File: config.mk
export PLATFORM = ihp-sg13g2
export DESIGN_NAME = cache_control
export DESIGN_NICKNAME = d
export VERILOG_FILES = /design/src/rtl/cache_ctrl_pkg.sv /design/src/rtl/way_encoder.sv /design/src/rtl/cache_control.sv
export SDC_FILE = /design/constraint.sdc
export NUM_CORES = 1
export LEC_CHECK = 0
export ABC_AREA = 1
export BUFFER_PORTS_ARGS = -buffer_cell sg13g2_buf_2
export CAP_MARGIN = 20
export CORE_AREA = 18 18 81 84
export CTS_CLUSTER_SIZE = 5
export DETAILED_ROUTE_END_ITERATION = 10
export DIE_AREA = 0 0 99 102
export GPL_TIMING_DRIVEN = 1
export SLEW_MARGIN = 20
export SYNTH_ARGS = -nofsm -noshare
export SYNTH_HDL_FRONTEND = slang
export SYNTH_SLANG_ARGS = --single-unit
File: constraint.sdc
create_clock -name clk -period 1.55 [get_ports clk]
set_clock_uncertainty 0.15 [all_clocks]
set_input_delay 0.31 -clock clk [delete_from_list [all_inputs] [get_ports clk]]
set_output_delay 0.31 -clock clk [all_outputs]
set_load 0.01 [all_outputs]
File: src/rtl/cache_ctrl_pkg.sv
// Shared types for the cache miss-handling controller: FSM states, way count,
// and a one-hot to binary way helper.
package cache_ctrl_pkg;

    localparam int unsigned WAYS     = 8;
    localparam int unsigned WAY_BITS = 3;

    typedef enum logic [1:0] {
        StIdle,
        StCompare,
        StWriteback,
        StFill
    } state_t;

    // Lowest set way wins when more than one bit is set.
    function automatic logic [WAY_BITS-1:0] onehot_to_bin(input logic [WAYS-1:0] hit);
        logic [WAY_BITS-1:0] idx;
        idx = '0;
        for (int i = WAYS - 1; i >= 0; i--) begin
            if (hit[i]) idx = WAY_BITS'(i);
        end
        return idx;
    endfunction

endpackage

File: src/rtl/way_encoder.sv
// One-hot hit vector to binary way index, with any-hit and multi-hit flags.
module way_encoder #(
    parameter int unsigned s_way = 3
) (
    input  logic [2**s_way-1:0] hit,
    output logic [s_way-1:0]    way,
    output logic                any_hit,
    output logic                multi_hit
);

    localparam int unsigned     Ways = 2**s_way;
    localparam logic [Ways-1:0] One  = 1;

    always_comb begin
        way = '0;
        for (int i = Ways - 1; i >= 0; i--) begin
            if (hit[i]) way = s_way'(i);
        end
    end

    assign any_hit   = |hit;
    // Clearing the lowest set bit leaves something only if two or more were set.
    assign multi_hit = |(hit & (hit - One));

endmodule

File: src/rtl/cache_control.sv
// Miss-handling FSM for the set-associative cache: hit service, dirty writeback,
// line fill and compare replay.
module cache_control
    import cache_ctrl_pkg::*;
#(
    parameter int unsigned s_way = 3
) (
    input  logic               clk,
    input  logic               rst_n,
    input  logic               mem_read,
    input  logic               mem_write,
    input  logic [2**s_way-1:0] hit,
    input  logic [s_way-1:0]   plru_way,
    input  logic               victim_valid,
    input  logic               victim_dirty,
    input  logic               pmem_resp,
    output logic               mem_resp,
    output logic               pmem_read,
    output logic               pmem_write,
    output logic               addr_sel,
    output logic [s_way-1:0]   way_sel,
    output logic               write_word,
    output logic               load_line,
    output logic               load_tag,
    output logic               set_valid,
    output logic               set_dirty,
    output logic               clr_dirty,
    output logic               plru_load,
    output logic [s_way-1:0]   plru_mru
);

    state_t             state_q, state_d;
    logic [s_way-1:0]   victim_q, victim_d;
    logic [s_way-1:0]   hit_way;
    logic               any_hit;
    logic               multi_hit;
    logic               req;

    assign req = mem_read | mem_write;

    way_encoder #(
        .s_way (s_way)
    ) u_way_encoder (
        .hit       (hit),
        .way       (hit_way),
        .any_hit   (any_hit),
        .multi_hit (multi_hit)
    );

    always_ff @(posedge clk or negedge rst_n) begin
        if (!rst_n) begin
            state_q  <= StIdle;
            victim_q <= '0;
        end else begin
            state_q  <= state_d;
            victim_q <= victim_d;
        end
    end

    always_comb begin
        state_d  = state_q;
        victim_d = victim_q;
        unique case (state_q)
            StIdle: begin
                if (req) state_d = StCompare;
            end
            StCompare: begin
                if (!req || any_hit) begin
                    state_d = StIdle;
                end else begin
                    // Victim is frozen here so a PLRU update mid-miss cannot retarget the fill.
                    victim_d = plru_way;
                    state_d  = (victim_valid && victim_dirty) ? StWriteback : StFill;
                end
            end
            StWriteback: begin
                if (pmem_resp) state_d = StFill;
            end
            StFill: begin
                if (pmem_resp) state_d = StCompare;
            end
            default: state_d = StIdle;
        endcase
    end

    always_comb begin
        mem_resp   = 1'b0;
        pmem_read  = 1'b0;
        pmem_write = 1'b0;
        addr_sel   = 1'b0;
        way_sel    = '0;
        write_word = 1'b0;
        load_line  = 1'b0;
        load_tag   = 1'b0;
        set_valid  = 1'b0;
        set_dirty  = 1'b0;
        clr_dirty  = 1'b0;
        plru_load  = 1'b0;
        plru_mru   = '0;
        unique case (state_q)
            StCompare: begin
                if (req && any_hit) begin
                    mem_resp  = 1'b1;
                    plru_load = 1'b1;
                    plru_mru  = hit_way;
                    way_sel   = hit_way;
                    if (mem_write) begin
                        write_word = 1'b1;
                        set_dirty  = 1'b1;
                    end
                end
            end
            StWriteback: begin
                pmem_write = 1'b1;
                addr_sel   = 1'b1;
                way_sel    = victim_q;
            end
            StFill: begin
                pmem_read = 1'b1;
                way_sel   = victim_q;
                if (pmem_resp) begin
                    load_line = 1'b1;
                    load_tag  = 1'b1;
                    set_valid = 1'b1;
                    clr_dirty = 1'b1;
                end
            end
            default: ;
        endcase
    end

    multi_hit_a : assert property (@(posedge clk) disable iff (!rst_n)
        !(state_q == StCompare && req && multi_hit))
        else $error("multiple ways hit in one set");

endmodule

# Word level (Yosys, flattened, before mapping)

Index checks and enable logic that the tools add are counted.

Flip-flop bits (word level): 5
Input bits: 18
Output and inout port bits: 17
Word-level logic and storage cells: 45

Equality and inequality tests: 6
Multiplexer cells: 26
Bitwise logic cells: 2
Reductions and logical operators: 9

Operators by type and width:

| cell               | count |
|---|---|
| $mux 3             | 10 |
| $mux 1             | 10 |
| $mux 2             | 4 |
| $pmux 2 s4         | 1 |
| $reduce_or 8->1    | 1 |
| $ne 2x2->1 const B | 3 |
| $pmux 3 s2         | 1 |
| $eq 2x2->1 const B | 2 |
| $reduce_and 3->1   | 1 |
| $eq 2x1->1 const B | 1 |
| $logic_and 1x1->1  | 2 |
| $logic_not 2->1    | 1 |
| $reduce_and 2->1   | 1 |
| $reduce_or 2->1    | 1 |
| $logic_not 1->1    | 1 |
| $logic_or 1x1->1   | 1 |
| $not 1->1          | 1 |
| $or 1x1->1         | 1 |

# Logic depth before layout (Yosys ltp)

Gate-level depths: netlist of the first run.

Depth in word-level cells: 10
Mapped depth: 9
Depth with buffers taken out: 9

# Modules after synthesis

Synthesis of the first run repeated with hierarchy kept, for this count alone.

Cell total of the unflattened synthesis: 93
Area, all modules: 927.2 um^2

By module, submodules not included:

| module        | instances | cells an instance | area each (um^2) | sequential area each (um^2) |
|---|---|---|---|---|
| cache_control | 1         | 57                | 649.6            | 244.9 |
| way_encoder   | 1         | 36                | 277.6            | 0.0 |

# Worst setup path before layout of the first run

No wires, ideal clock.

Path kind: input to output
Start: input port hit[7]
End: output port way_sel[1]
Arrival time: 0.799 ns
Data required time: 1.090 ns
Slack: 0.291 ns
Stages: 7
Path buffers: 0
Cell sequence: nor2_1 > nand2_2 > nor2_1 > nor2_2 > nand2_2 > nor2b_2 > nand2b_1

Cells in the longest elaborated chain, start to end: 10

RTL lines:

| what                | line                 | source |
|---|---|---|
| start: declaration  | cache_control.sv:12  | `input logic [2**s_way-1:0] hit,` |
| $mux 3 (8 in a row) | way_encoder.sv:17    | `if (hit[i]) way = s_way'(i);` |
| $mux 3 *            | cache_control.sv:102 | `if (req && any_hit) begin` |
| $pmux 3 s2 *        | cache_control.sv:100 | `unique case (state_q)` |
| end: declaration    | cache_control.sv:21  | `output logic [s_way-1:0] way_sel,` |

Every way passes the cells marked *; elsewhere a longest branch is shown, timed or not.

# Worst setup path in the final report of the first run

Start: input port hit[3]
End: output port way_sel[1]

Cells in the longest elaborated chain, start to end: 6

RTL lines:

| what                | line |
|---|---|
| $mux 3 (4 in a row) | way_encoder.sv:17 |
| $mux 3 *            | cache_control.sv:102 |
| $pmux 3 s2 *        | cache_control.sv:100 |

Marks and branches as above.

==> summary.md, run 1 <==
| Metric | Value |
|---|---|
| Run status | `completed` |
| Root buffer cell | `sg13g2_buf_2` |
| Clock buffer count from CTS | `3` |
| Clock latency of the later-clocked register in the worst-skew pair | `roughly 0.14 ns` |
| Synth top cells by count | `sg13g2_nand2_1 (18), sg13g2_inv_1 (17), sg13g2_nor2_1 (7)` |
| Chip height | `102 um` |
| Endpoint required time on the critical path | `between 1 and 1.5 ns` |
| Portion of the clock cycle consumed by the worst path in the final layout | `94.5%` |
| Routability congestion estimate | `between 0.4 and 0.5` |
| Area of the mapped netlist | `809 um2` |
| Fraction of synthesized cell area taken by the top area cell type | `between 30% and 40%` |
| Number of pins exceeding their max-slew limit in the final report | `0` |
| Cell with the most instances after synthesis | `sg13g2_nand2_1` |
| Slowest stage cell on the critical path | `sg13g2_nor2_1` |
| Share of power burned in registers | `45.1%` |
| Number of gates on the worst path with buffers counted | `9` |
| Total congestion overflow after global routing | `0` |
| Total Negative Setup Slacks | `0 ns` |
| Post-Syn Area per Cell | `10.5 um2` |
| Count of mapped cells out of synthesis | `77` |
| Maximum cell stage delay along the critical path | `roughly 0.13 ns` |
| Cell area reported after detailed placement | `0.00107 mm2` |
| Worst Hold Margin | `0.140 ns` |
| Transition time of the tightest slew-check pin | `0.175 ns` |
| Area growth from synthesis to layout | `36.8%` |
| Post-layout nets | `between 100 and 150` |
| Final Core Density | `between 20 and 30%` |
| Total Wirelength | `2220 um` |
| Synthesis-stage register bit count | `5` |
| Final-report hold violation count | `0` |
| Final instance area | `0.00111 mm2` |
| Clock Sink Count | `5` |
| Cell internal pwr | `0.345 mW` |
| Number of global-route vias before repair | `~560` |
| Cell count of the worst reg-to-reg path | `3` |
| Filler cell count in the final layout | `297` |
| Start-to-end type of the worst setup path | `input pin to output pin` |
| Number of H-tree branching levels | `1` |
| Register-to-register path setup slack | `0.69 ns` |
| Final std cells w/o fill | `109` |
| Setup Slack @ Placement | `about 0.086 ns` |
| Count of vias placed by the detailed router | `~500` |
| Post-CTS resize count | `0` |
| Launching point of the worst reg2reg path | `state_q[1]` |
| Tmin final | `1.46 ns` |
| All-layer global routing usage | `3.29%` |
| CTS Hold Bufs | `0` |
| Post-route setup slack | `0.0855 ns` |
| Antenna Nets Post-Route | `0` |
| Critical Path Start | `hit[3]` |
| Number of rows created at floorplan | `17` |
| Maximum clock frequency | `683 MHz` |
| CP startpoint kind | `input pin` |
| Share of the yosys chip area belonging to registers | `a little under a third` |
| Net count of the mapped netlist | `95` |
| Maximum number of pins on one net before global-route repair | `8` |
| Switching portion of total power | `approximately 33%` |
| Worst Path Max Fanout | `4` |
| Psw | `between 0.15 and 0.2 mW` |
| CTS tree | `done` |
| Number of tap cells inserted | `0` |
| Number of detailed-route iterations in the first pass | `2` |
| Leading register cell type out of synthesis | `sg13g2_dfrbpq_1` |
| Setup repair after global routing missed its margin | `false` |
| Critical path cell sequence | `buf_2 -> nor2_2 -> nand2_2 -> nor2_1 -> nor2_2 -> nand2_2 -> nor2b_2 -> nand2b_1 -> buf_2` |
| Static Leakage | `183 nW` |
| PD cells | `466 mW/mm2` |
| Number of max-fanout violations in the final report | `0` |
| Starting DRC count in detailed routing | `50` |
| Proportion of layout cells with a drive suffix above 1 | `45.0%` |
| Core box area | `0.00401 mm2` |
| Overall power after layout | `roughly 0.52 mW` |
| Destination of the critical timing path | `way_sel[1]` |
| Worst setup EP type | `output pin` |
| Number of setup violations in the final report | `0` |
| Clock group share of total power | `about 14%` |
| Number of vias per cell after detailed routing | `4.57` |
| Average wire per cell in the routed design | `20.4 um` |
| Max-cap violations | `0` |
| Maximum number of buffers from clock root to sink | `2` |
| Ranking of synthesized cells by area | `sg13g2_dfrbpq_1 (30%), sg13g2_nand2_1 (16%), sg13g2_inv_1 (11%), sg13g2_nor2_2 (6.7%), sg13g2_o21ai_1 (6.7%)` |
| Hold WC Path Type | `register to register` |
| Dominant cell type by area after synthesis | `sg13g2_dfrbpq_1` |
| Slew Limit Headroom | `93.0%` |
| Number of port buffers | `34` |
| Endpoint of the worst register-to-register path | `state_q[1]` |
| Cell family with the largest share of critical-path delay | `simple AND/OR/NAND/NOR gates` |
| Die Width | `99 um` |
| Global-route wire length before repair | `3510 um` |
| Starting utilization of the core area | `between 20% and 30%` |
| Area of the die | `0.0101 mm2` |
| Number of setup buffers added after CTS | `0` |
| Data arrival, critical path | `1.00 ns` |
| Antenna cells | `0` |
| Combinational share of power | `about 41%` |
| IR Drop Worst-Case VDD | `between 0.003 and 0.004 V` |
| Instance count after placement with tap cells included | `105` |
| Number of antenna violations at the first check in global routing | `0` |
| Count of synthesis-stage warnings from yosys | `1` |
| Clk pin slew, worst setup/hold paths | `0.04 ns` |
| Library cells used by synthesis | `16` |
| DR DRC count | `0` |
| # IOs | `35` |
| Half-perimeter wire length after detailed placement | `2000 um` |
| Combined buffer and inverter count along the critical path | `2` |
## how the worst min path moves through the flow
stage          slack, ns  cells past startpoint   startpoint     endpoint
3_5_place_dp        0.13                      2  victim_q[1]  victim_q[1]
3_3_place_gp        0.13                      2  victim_q[2]  victim_q[2]
5_1_grt             0.17                      2  victim_q[1]  victim_q[1]
6_report            0.14                      2  victim_q[0]  victim_q[0]
4_1_cts             0.14                      2  victim_q[1]  victim_q[1]
2_1_floorplan       0.12                      2  victim_q[0]  victim_q[0]
## logic make-up (layout without fill, tap and decap cells)
group           count (synthesis)  in the layout  synth area share (%)
compound gates                  8              8                  9.19
buf+inv                        24             56                  17.7
flops                           5              5                  30.3
simple gates                   40             40                  42.8
## cell type report
class                           count  area [um2]  area share (%)
Multi-Input combinational cell     48         421            38.0
Timing Repair Buffer               34         308            27.9
Sequential cell                     5         245            22.1
Inverter                           18        99.8            9.02
Clock buffer                        3        27.2            2.46
Clock inverter                      1        5.44           0.492
## layer usage
| layer | global-route usage (%) | wire (um) |
|---|---|---|
| Metal4 | 0 | 7 |
| Metal5 | 0 | 0 |
| Metal3 | 4.98 | 958 |
| Metal2 | 8.51 | 1250 |
## registers in the layout, indices dropped and copies added (netlist names)
name	flops
state_q	2
victim_q	3
## power groups by stage
stage | Combinational (mW) | Sequential (mW) | Clock (mW)
after global placement | 0.209 | 0.234 | 0
after floorplan | 0.129 | 0.231 | 0
after global routing | 0.239 | 0.237 | 0.0873
after CTS | 0.215 | 0.234 | 0.0727
final | 0.211 | 0.233 | 0.0719
after detailed placement | 0.215 | 0.236 | 0
## worst reg2reg max path: stages (launching register included)
cell and delay, ns:
sg13g2_dfrbpq_1 0.24, sg13g2_nand2_1 0.09, sg13g2_nor2_1 0.16, sg13g2_o21ai_1 0.09
## placed cells by master (no fill, tap or decap)
master | netlist | final
sg13g2_a21oi_1 | 1 | 1
sg13g2_a22oi_1 | 1 | 1
sg13g2_and2_1 | 1 | 1
sg13g2_buf_2 | 0 | 37
sg13g2_dfrbpq_1 | 5 | 5
sg13g2_inv_1 | 17 | 18
sg13g2_inv_2 | 1 | 1
sg13g2_nand2_1 | 18 | 18
sg13g2_nand2_2 | 4 | 4
sg13g2_nand2b_1 | 2 | 2
sg13g2_nor2_1 | 7 | 7
sg13g2_nor2_2 | 5 | 5
sg13g2_nor2b_2 | 1 | 1
sg13g2_nor3_2 | 1 | 1
sg13g2_nor4_1 | 1 | 1
sg13g2_o21ai_1 | 6 | 6
(Power assumes the default switching activity.)
==> run 2, diff against run 1 <==
--- a/config.mk
+++ b/config.mk
@@ -9,6 +9,7 @@
 export BUFFER_PORTS_ARGS = -buffer_cell sg13g2_buf_2
 export CAP_MARGIN = 20
 export CORE_AREA = 18 18 81 84
+export CTS_BUF_LIST = sg13g2_buf_8
 export CTS_CLUSTER_SIZE = 5
 export DETAILED_ROUTE_END_ITERATION = 10
 export DIE_AREA = 0 0 99 102
==> run 2 against run 1 <==
  * Register-to-register slack about the same
  * Die area unchanged
  * Sequential power about the same
  * Global-route usage down 0.063 points
  * Combinational power about the same
  * Critical endpoint unchanged
  * Sequential cell count unchanged
  * Non-clock buffer count unchanged
  * Critical path type unchanged
  * Critical path depth unchanged
==> summary.md, run 2 (synthesis gave the netlist of run 1 again) <==
| Metric | Value |
|---|---|
| Maximum number of pins on one net before global-route repair | `8 (unchanged)` |
| IR Drop Worst-Case VDD | `0.00373 V (was 0.00372 V)` |
| Biggest register | `victim_q (unchanged)` |
| Clock buffer count from CTS | `3 (unchanged)` |
| CTS tree | `done (unchanged)` |
| Routability congestion estimate | `0.493 (unchanged)` |
| Number of vias per cell after detailed routing | `4.59 (was 4.57)` |
| Leading cell types in the layout, fill and taps excluded | `sg13g2_buf_2 (34), sg13g2_inv_1 (18), sg13g2_nand2_1 (18) (was sg13g2_buf_2 (37), sg13g2_inv_1 (18), sg13g2_nand2_1 (18))` |
| Transition time of the tightest slew-check pin | `0.173 ns (was 0.175 ns)` |
| Antenna cells | `0 (unchanged)` |
| Maximum clock frequency | `683 MHz (about the same)` |
| Number of flip-flops in the largest register | `3 (unchanged)` |
| Worst setup EP type | `output pin (unchanged)` |
| Total Wirelength | `2220 um (about the same)` |
| Number of rows created at floorplan | `17 (unchanged)` |
| Clk pin slew, worst setup/hold paths | `0.02 ns (was 0.04 ns)` |
| DR DRC count | `0 (unchanged)` |
| Slew Limit Headroom | `93.1% (was 93.0%)` |
| Psw | `0.182 mW (was 0.171 mW)` |
| Average wire per cell in the routed design | `20.3 um (was 20.4 um)` |
| Number of pins exceeding their max-slew limit in the final report | `0 (unchanged)` |
| Starting DRC count in detailed routing | `43 (was 50)` |
| Area of the die | `0.0101 mm2 (unchanged)` |
| Die Width | `99 um (unchanged)` |
| Final Core Density | `28.7% (was 27.6%)` |
| Number of antenna violations at the first check in global routing | `0 (unchanged)` |
| Static Leakage | `182 nW (was 183 nW)` |
| # IOs | `35 (unchanged)` |
| Data arrival, critical path | `1.00 ns (about the same)` |
| Core box area | `0.00401 mm2 (unchanged)` |
| Root buffer cell | `sg13g2_buf_8 (was sg13g2_buf_2)` |
| Number of H-tree branching levels | `1 (unchanged)` |
| Number of max-fanout violations in the final report | `0 (unchanged)` |
| CP startpoint kind | `input pin (unchanged)` |
| Most common library cell in the layout ignoring fill and taps | `sg13g2_buf_2 (unchanged)` |
| Number of global-route vias before repair | `553 (was 558)` |
| Number of port buffers | `34 (unchanged)` |
| Combinational share of power | `33.5% (was 40.9%)` |
| Portion of the clock cycle consumed by the worst path in the final layout | `94.5% (about the same)` |
| Total congestion overflow after global routing | `0 (unchanged)` |
| Clock group share of total power | `29.5% (was 13.9%)` |
| Proportion of layout cells with a drive suffix above 1 | `45.0% (unchanged)` |
| Antenna Nets Post-Route | `0 (unchanged)` |
| Number of setup buffers added after CTS | `0 (unchanged)` |
| Switching portion of total power | `28.8% (was 33.1%)` |
| Post-CTS resize count | `0 (unchanged)` |
| Run status | `completed (unchanged)` |
| Share of power burned in registers | `37.0% (was 45.1%)` |
| Clock latency of the later-clocked register in the worst-skew pair | `0.12 ns (was 0.14 ns)` |
| Maximum number of buffers from clock root to sink | `2 (unchanged)` |
| Count of vias placed by the detailed router | `500 (was 498)` |
| Post-layout nets | `128 (unchanged)` |
| Max-cap violations | `0 (unchanged)` |
| Start-to-end type of the worst setup path | `input pin to output pin (unchanged)` |
| Area growth from synthesis to layout | `42.2% (was 36.8%)` |
| Number of tap cells inserted | `0 (unchanged)` |
| Cell internal pwr | `0.450 mW (was 0.345 mW)` |
| Global-route wire length before repair | `3480 um (was 3510 um)` |
| Half-perimeter wire length after detailed placement | `2000 um (unchanged)` |
| Tmin final | `1.46 ns (about the same)` |
| Clock Sink Count | `5 (unchanged)` |
| Starting utilization of the core area | `20.2% (unchanged)` |
| Worst Path Max Fanout | `4 (unchanged)` |
| Chip height | `102 um (unchanged)` |
| Top flop regs | `victim_q: 3 flops, state_q: 2 flops (unchanged)` |
| Hold WC Path Type | `register to register (unchanged)` |
| Total Negative Setup Slacks | `0 ns (unchanged)` |
| CTS Hold Bufs | `0 (unchanged)` |
| PD cells | `549 mW/mm2 (was 466 mW/mm2)` |
| Setup repair after global routing missed its margin | `false (unchanged)` |
| Final-report hold violation count | `0 (unchanged)` |
| Endpoint required time on the critical path | `1.09 ns (about the same)` |
| All-layer global routing usage | `3.22% (was 3.29%)` |
| Number of setup violations in the final report | `0 (unchanged)` |
| Overall power after layout | `0.631 mW (was 0.516 mW)` |
| Number of detailed-route iterations in the first pass | `2 (unchanged)` |
-- run 2: cell count changes in the layout (fill, tap and decap cells not counted) --
| cell | change |
|---|---|
| sg13g2_buf_2 | -3 |
| sg13g2_buf_8 | +3 |
-- run 2: cell type report --
type / instances / area [um2]
Clock buffer: 3 / 70.8
Clock inverter: 1 / 5.44
Fill cell: 291 / 2860
Inverter: 18 / 99.8
Multi-Input combinational cell: 48 / 421
Sequential cell: 5 / 245
Timing Repair Buffer: 34 / 308
-- run 2: per-stage QoR --
step	instances	area [um2]	worst slack, ns	hold WS [ns]
floorplan	77	809	0.291	0.118
global placement	105	1070	0.139	0.129
detailed placement	105	1070	0.0861	0.133
CTS	109	1150	0.0806	0.139
global route	109	1150	0.0258	0.166
finish	109	1150	0.0856	0.136
-- run 2: path summary, 6_finish.rpt --
path,endpoint,depth (start not counted),slack (ns),from
max,way_sel[1],9,0.09,hit[3]
min,victim_q[0],2,0.14,victim_q[0]
max reg2reg,state_q[1],3,0.70,state_q[1]
min reg2reg,victim_q[0],2,0.14,victim_q[0]
max in group asynchronous,victim_q[1],1,0.98,rst_n
min in group asynchronous,victim_q[0],1,0.25,rst_n
-- run 2: worst max-delay path: stages --
cell,delay [ns]
sg13g2_buf_2,0.07
sg13g2_nor2_2,0.09
sg13g2_nand2_2,0.08
sg13g2_nor2_1,0.13
sg13g2_nor2_2,0.07
sg13g2_nand2_2,0.06
sg13g2_nor2b_2,0.04
sg13g2_nand2b_1,0.08
sg13g2_buf_2,0.08
-- run 2: power groups by stage --
stage / combinational [mW] / clock (mW) / sequential, mW
global placement: 0.209 / 0 / 0.234
detailed placement: 0.215 / 0 / 0.236
global route: 0.239 / 0.201 / 0.239
finish: 0.211 / 0.186 / 0.234
CTS: 0.215 / 0.189 / 0.235
floorplan: 0.129 / 0 / 0.231
-- run 2: metal layers --
layer   vias to the layer above  wire [um]  track usage [%]
Metal1                      290          -                -
Metal5                        -          0                0
Metal3                        2        958             4.76
Metal2                      208       1250             8.51
Metal4                        0          7                0
==> run 3, diff against run 2 <==
--- a/config.mk
+++ b/config.mk
@@ -8,11 +8,12 @@
 export ABC_AREA = 1
 export BUFFER_PORTS_ARGS = -buffer_cell sg13g2_buf_2
 export CAP_MARGIN = 20
-export CORE_AREA = 18 18 81 84
+export CORE_AREA = 30 30 93 96
 export CTS_BUF_LIST = sg13g2_buf_8
 export CTS_CLUSTER_SIZE = 5
 export DETAILED_ROUTE_END_ITERATION = 10
-export DIE_AREA = 0 0 99 102
+export DIE_AREA = 0 0 123 126
+export GPL_ROUTABILITY_DRIVEN = 0
 export GPL_TIMING_DRIVEN = 1
 export SLEW_MARGIN = 20
 export SYNTH_ARGS = -nofsm -noshare
==> run 3 against run 2 <==
  * Maximum frequency increased by 1.5%
  * Largest cell class unchanged
  * Via count fell by 4.4%
  * Hold slack improved by 0.0065 ns
  * Global-route usage is 0.95 points lower
  * Largest power group unchanged
  * Highest routed layer is now Metal3
==> summary.md, run 3 (synthesis gave the netlist of run 1 again) <==
| Metric | Value |
|---|---|
| Run status | `completed (unchanged)` |
| All-layer global routing usage | `2.27% (was 3.22%)` |
| Number of global-route vias before repair | `528 (was 553)` |
| Cell internal pwr | `0.450 mW (about the same)` |
| Area growth from synthesis to layout | `42.2% (unchanged)` |
| Average wire per cell in the routed design | `23.4 um (was 20.3 um)` |
| Count of vias placed by the detailed router | `478 (was 500)` |
| Area of the die | `0.0155 mm2 (was 0.0101 mm2)` |
| Number of detailed-route iterations in the first pass | `2 (unchanged)` |
| CTS tree | `done (unchanged)` |
| Number of port buffers | `34 (unchanged)` |
| Clock Sink Count | `5 (unchanged)` |
| Number of max-fanout violations in the final report | `0 (unchanged)` |
| Biggest register | `victim_q (unchanged)` |
| Cell family with the largest share of critical-path delay | `simple AND/OR/NAND/NOR gates (unchanged)` |
| Number of setup buffers added after CTS | `0 (unchanged)` |
| Register-to-register path setup slack | `0.70 ns (about the same)` |
| Clock group share of total power | `29.4% (was 29.5%)` |
| Transition time of the tightest slew-check pin | `0.169 ns (was 0.173 ns)` |
| Critical Path Start | `hit[3] (unchanged)` |
| Number of rows created at floorplan | `17 (unchanged)` |
| Max-cap violations | `0 (unchanged)` |
| Core box area | `0.00401 mm2 (unchanged)` |
| Number of flip-flops in the largest register | `3 (unchanged)` |
| Chip height | `126 um (was 102 um)` |
| Cell count of the worst reg-to-reg path | `4 (was 3)` |
| Final Core Density | `28.7% (unchanged)` |
| Endpoint required time on the critical path | `1.09 ns (about the same)` |
| Psw | `0.184 mW (was 0.182 mW)` |
| Antenna Nets Post-Route | `0 (unchanged)` |
| IR Drop Worst-Case VDD | `0.00383 V (was 0.00373 V)` |
| Combined buffer and inverter count along the critical path | `2 (unchanged)` |
| Portion of the clock cycle consumed by the worst path in the final layout | `93.0% (was 94.5%)` |
| Slew Limit Headroom | `93.3% (was 93.1%)` |
| Number of antenna violations at the first check in global routing | `0 (unchanged)` |
| Number of H-tree branching levels | `1 (unchanged)` |
| Area of all sequential standard cells | `245 um2 (unchanged)` |
| Overall power after layout | `0.634 mW (was 0.631 mW)` |
| Top flop regs | `victim_q: 3 flops, state_q: 2 flops (unchanged)` |
| Worst setup EP type | `output pin (unchanged)` |
| Switching portion of total power | `29.0% (was 28.8%)` |
| Total Negative Setup Slacks | `0 ns (unchanged)` |
| Launching point of the worst reg2reg path | `state_q[0] (was state_q[1])` |
| Setup repair after global routing missed its margin | `false (unchanged)` |
| Endpoint of the worst register-to-register path | `victim_q[2] (was state_q[1])` |
| Clock latency of the later-clocked register in the worst-skew pair | `0.12 ns (about the same)` |
| Proportion of layout cells with a drive suffix above 1 | `45.0% (unchanged)` |
| Maximum clock frequency | `693 MHz (was 683 MHz)` |
| Share of power burned in registers | `36.9% (was 37.0%)` |
| Post-route setup slack | `0.108 ns (was 0.0856 ns)` |
| Final-report hold violation count | `0 (unchanged)` |
| Maximum cell stage delay along the critical path | `0.11 ns (was 0.13 ns)` |
| Slowest stage cell on the critical path | `sg13g2_nor2_1 (unchanged)` |
| Worst Path Max Fanout | `4 (unchanged)` |
| Most common library cell in the layout ignoring fill and taps | `sg13g2_buf_2 (unchanged)` |
| Clk pin slew, worst setup/hold paths | `0.02 ns (about the same)` |
| PD cells | `551 mW/mm2 (was 549 mW/mm2)` |
| Number of pins exceeding their max-slew limit in the final report | `0 (unchanged)` |
| Half-perimeter wire length after detailed placement | `2370 um (was 2000 um)` |
| Die Width | `123 um (was 99 um)` |
| Total congestion overflow after global routing | `0 (unchanged)` |
| Number of gates on the worst path with buffers counted | `9 (unchanged)` |
| Global-route wire length before repair | `3650 um (was 3480 um)` |
| Starting utilization of the core area | `20.2% (unchanged)` |
| Tmin final | `1.44 ns (was 1.46 ns)` |
| CTS Hold Bufs | `0 (unchanged)` |
| Post-layout nets | `128 (unchanged)` |
| Combined area of the multi-input logic cells | `421 um2 (unchanged)` |
| Leading cell types in the layout, fill and taps excluded | `sg13g2_buf_2 (34), sg13g2_inv_1 (18), sg13g2_nand2_1 (18) (unchanged)` |
| # IOs | `35 (unchanged)` |
| Static Leakage | `183 nW (was 182 nW)` |
| DR DRC count | `0 (unchanged)` |
| Total Wirelength | `2550 um (was 2220 um)` |
| Post-CTS resize count | `0 (unchanged)` |
| Filler cell count in the final layout | `294 (was 291)` |
| Start-to-end type of the worst setup path | `input pin to output pin (unchanged)` |
| Destination of the critical timing path | `way_sel[1] (unchanged)` |
| Number of tap cells inserted | `0 (unchanged)` |
| CP startpoint kind | `input pin (unchanged)` |
| Maximum number of buffers from clock root to sink | `2 (unchanged)` |
| Antenna cells | `0 (unchanged)` |
| Instance count after placement with tap cells included | `105 (unchanged)` |
| Number of setup violations in the final report | `0 (unchanged)` |
| Setup Slack @ Placement | `0.106 ns (was 0.0861 ns)` |
| Clock buffer count from CTS | `3 (unchanged)` |
| Root buffer cell | `sg13g2_buf_8 (unchanged)` |
| Maximum number of pins on one net before global-route repair | `8 (unchanged)` |
| Data arrival, critical path | `0.98 ns (was 1.00 ns)` |
| Number of vias per cell after detailed routing | `4.39 (was 4.59)` |
| Final std cells w/o fill | `109 (unchanged)` |
| Combinational share of power | `33.7% (was 33.5%)` |
| Starting DRC count in detailed routing | `8 (was 43)` |
| Hold WC Path Type | `register to register (unchanged)` |
| Critical path cell sequence | `buf_2 -> nor2_2 -> nand2_2 -> nor2_1 -> nor2_2 -> nand2_2 -> nor2b_2 -> nand2b_1 -> buf_2 (unchanged)` |
-- run 3: cell counts in the layout (fill, tap and decap cells not counted) --
No cell type changed its count.
-- run 3: how the worst min path moves through the flow --
stage | startpoint | to | depth (start not counted)
after floorplan | victim_q[0] | victim_q[0] | 2
after global placement | victim_q[2] | victim_q[2] | 2
after detailed placement | victim_q[1] | victim_q[1] | 2
after CTS | victim_q[1] | victim_q[1] | 2
after global routing | victim_q[1] | victim_q[1] | 2
final | victim_q[1] | victim_q[1] | 2
-- run 3: layer usage --
layer / up-vias / global-route usage [%] / routed length [um]
Metal3: 0 / 4.05 / 1250
Metal2: 188 / 5.14 / 1310
Metal4: 0 / 0 / 0
Metal5: - / 0 / 0
Metal1: 290 / - / -
-- run 3: cell type report --
cell class,instances,area share (%)
multi-input combinational,48,36.6
sequential,5,21.3
inverter,18,8.68
clock buffer,3,6.15
clock inverter,1,0.473
timing repair buffer,34,26.8
-- run 3: power by group through the flow --
stage	Sequential [mW]	Clock [mW]	Combinational (mW)
after floorplan	0.231	0	0.129
final	0.234	0.186	0.214
after detailed placement	0.236	0	0.221
after CTS	0.235	0.188	0.222
after global routing	0.236	0.192	0.245
after global placement	0.234	0	0.218
-- run 3: per-stage QoR --
step / cell area (um2) / hold slack, ns
floorplan: 809 / 0.118
finish: 1150 / 0.142
global route: 1150 / 0.165
global placement: 1070 / 0.130
detailed placement: 1070 / 0.137
CTS: 1150 / 0.143
-- run 3: worst register-to-register path, delay by kind of cell (launching register included) --
family | cells | stage delay [ns]
AO/OA/AOI/OAI | 1 | 0.11
buffers and inverters | 1 | 0.05
AND/OR/NAND/NOR | 2 | 0.20
flip-flops | 1 | 0.20
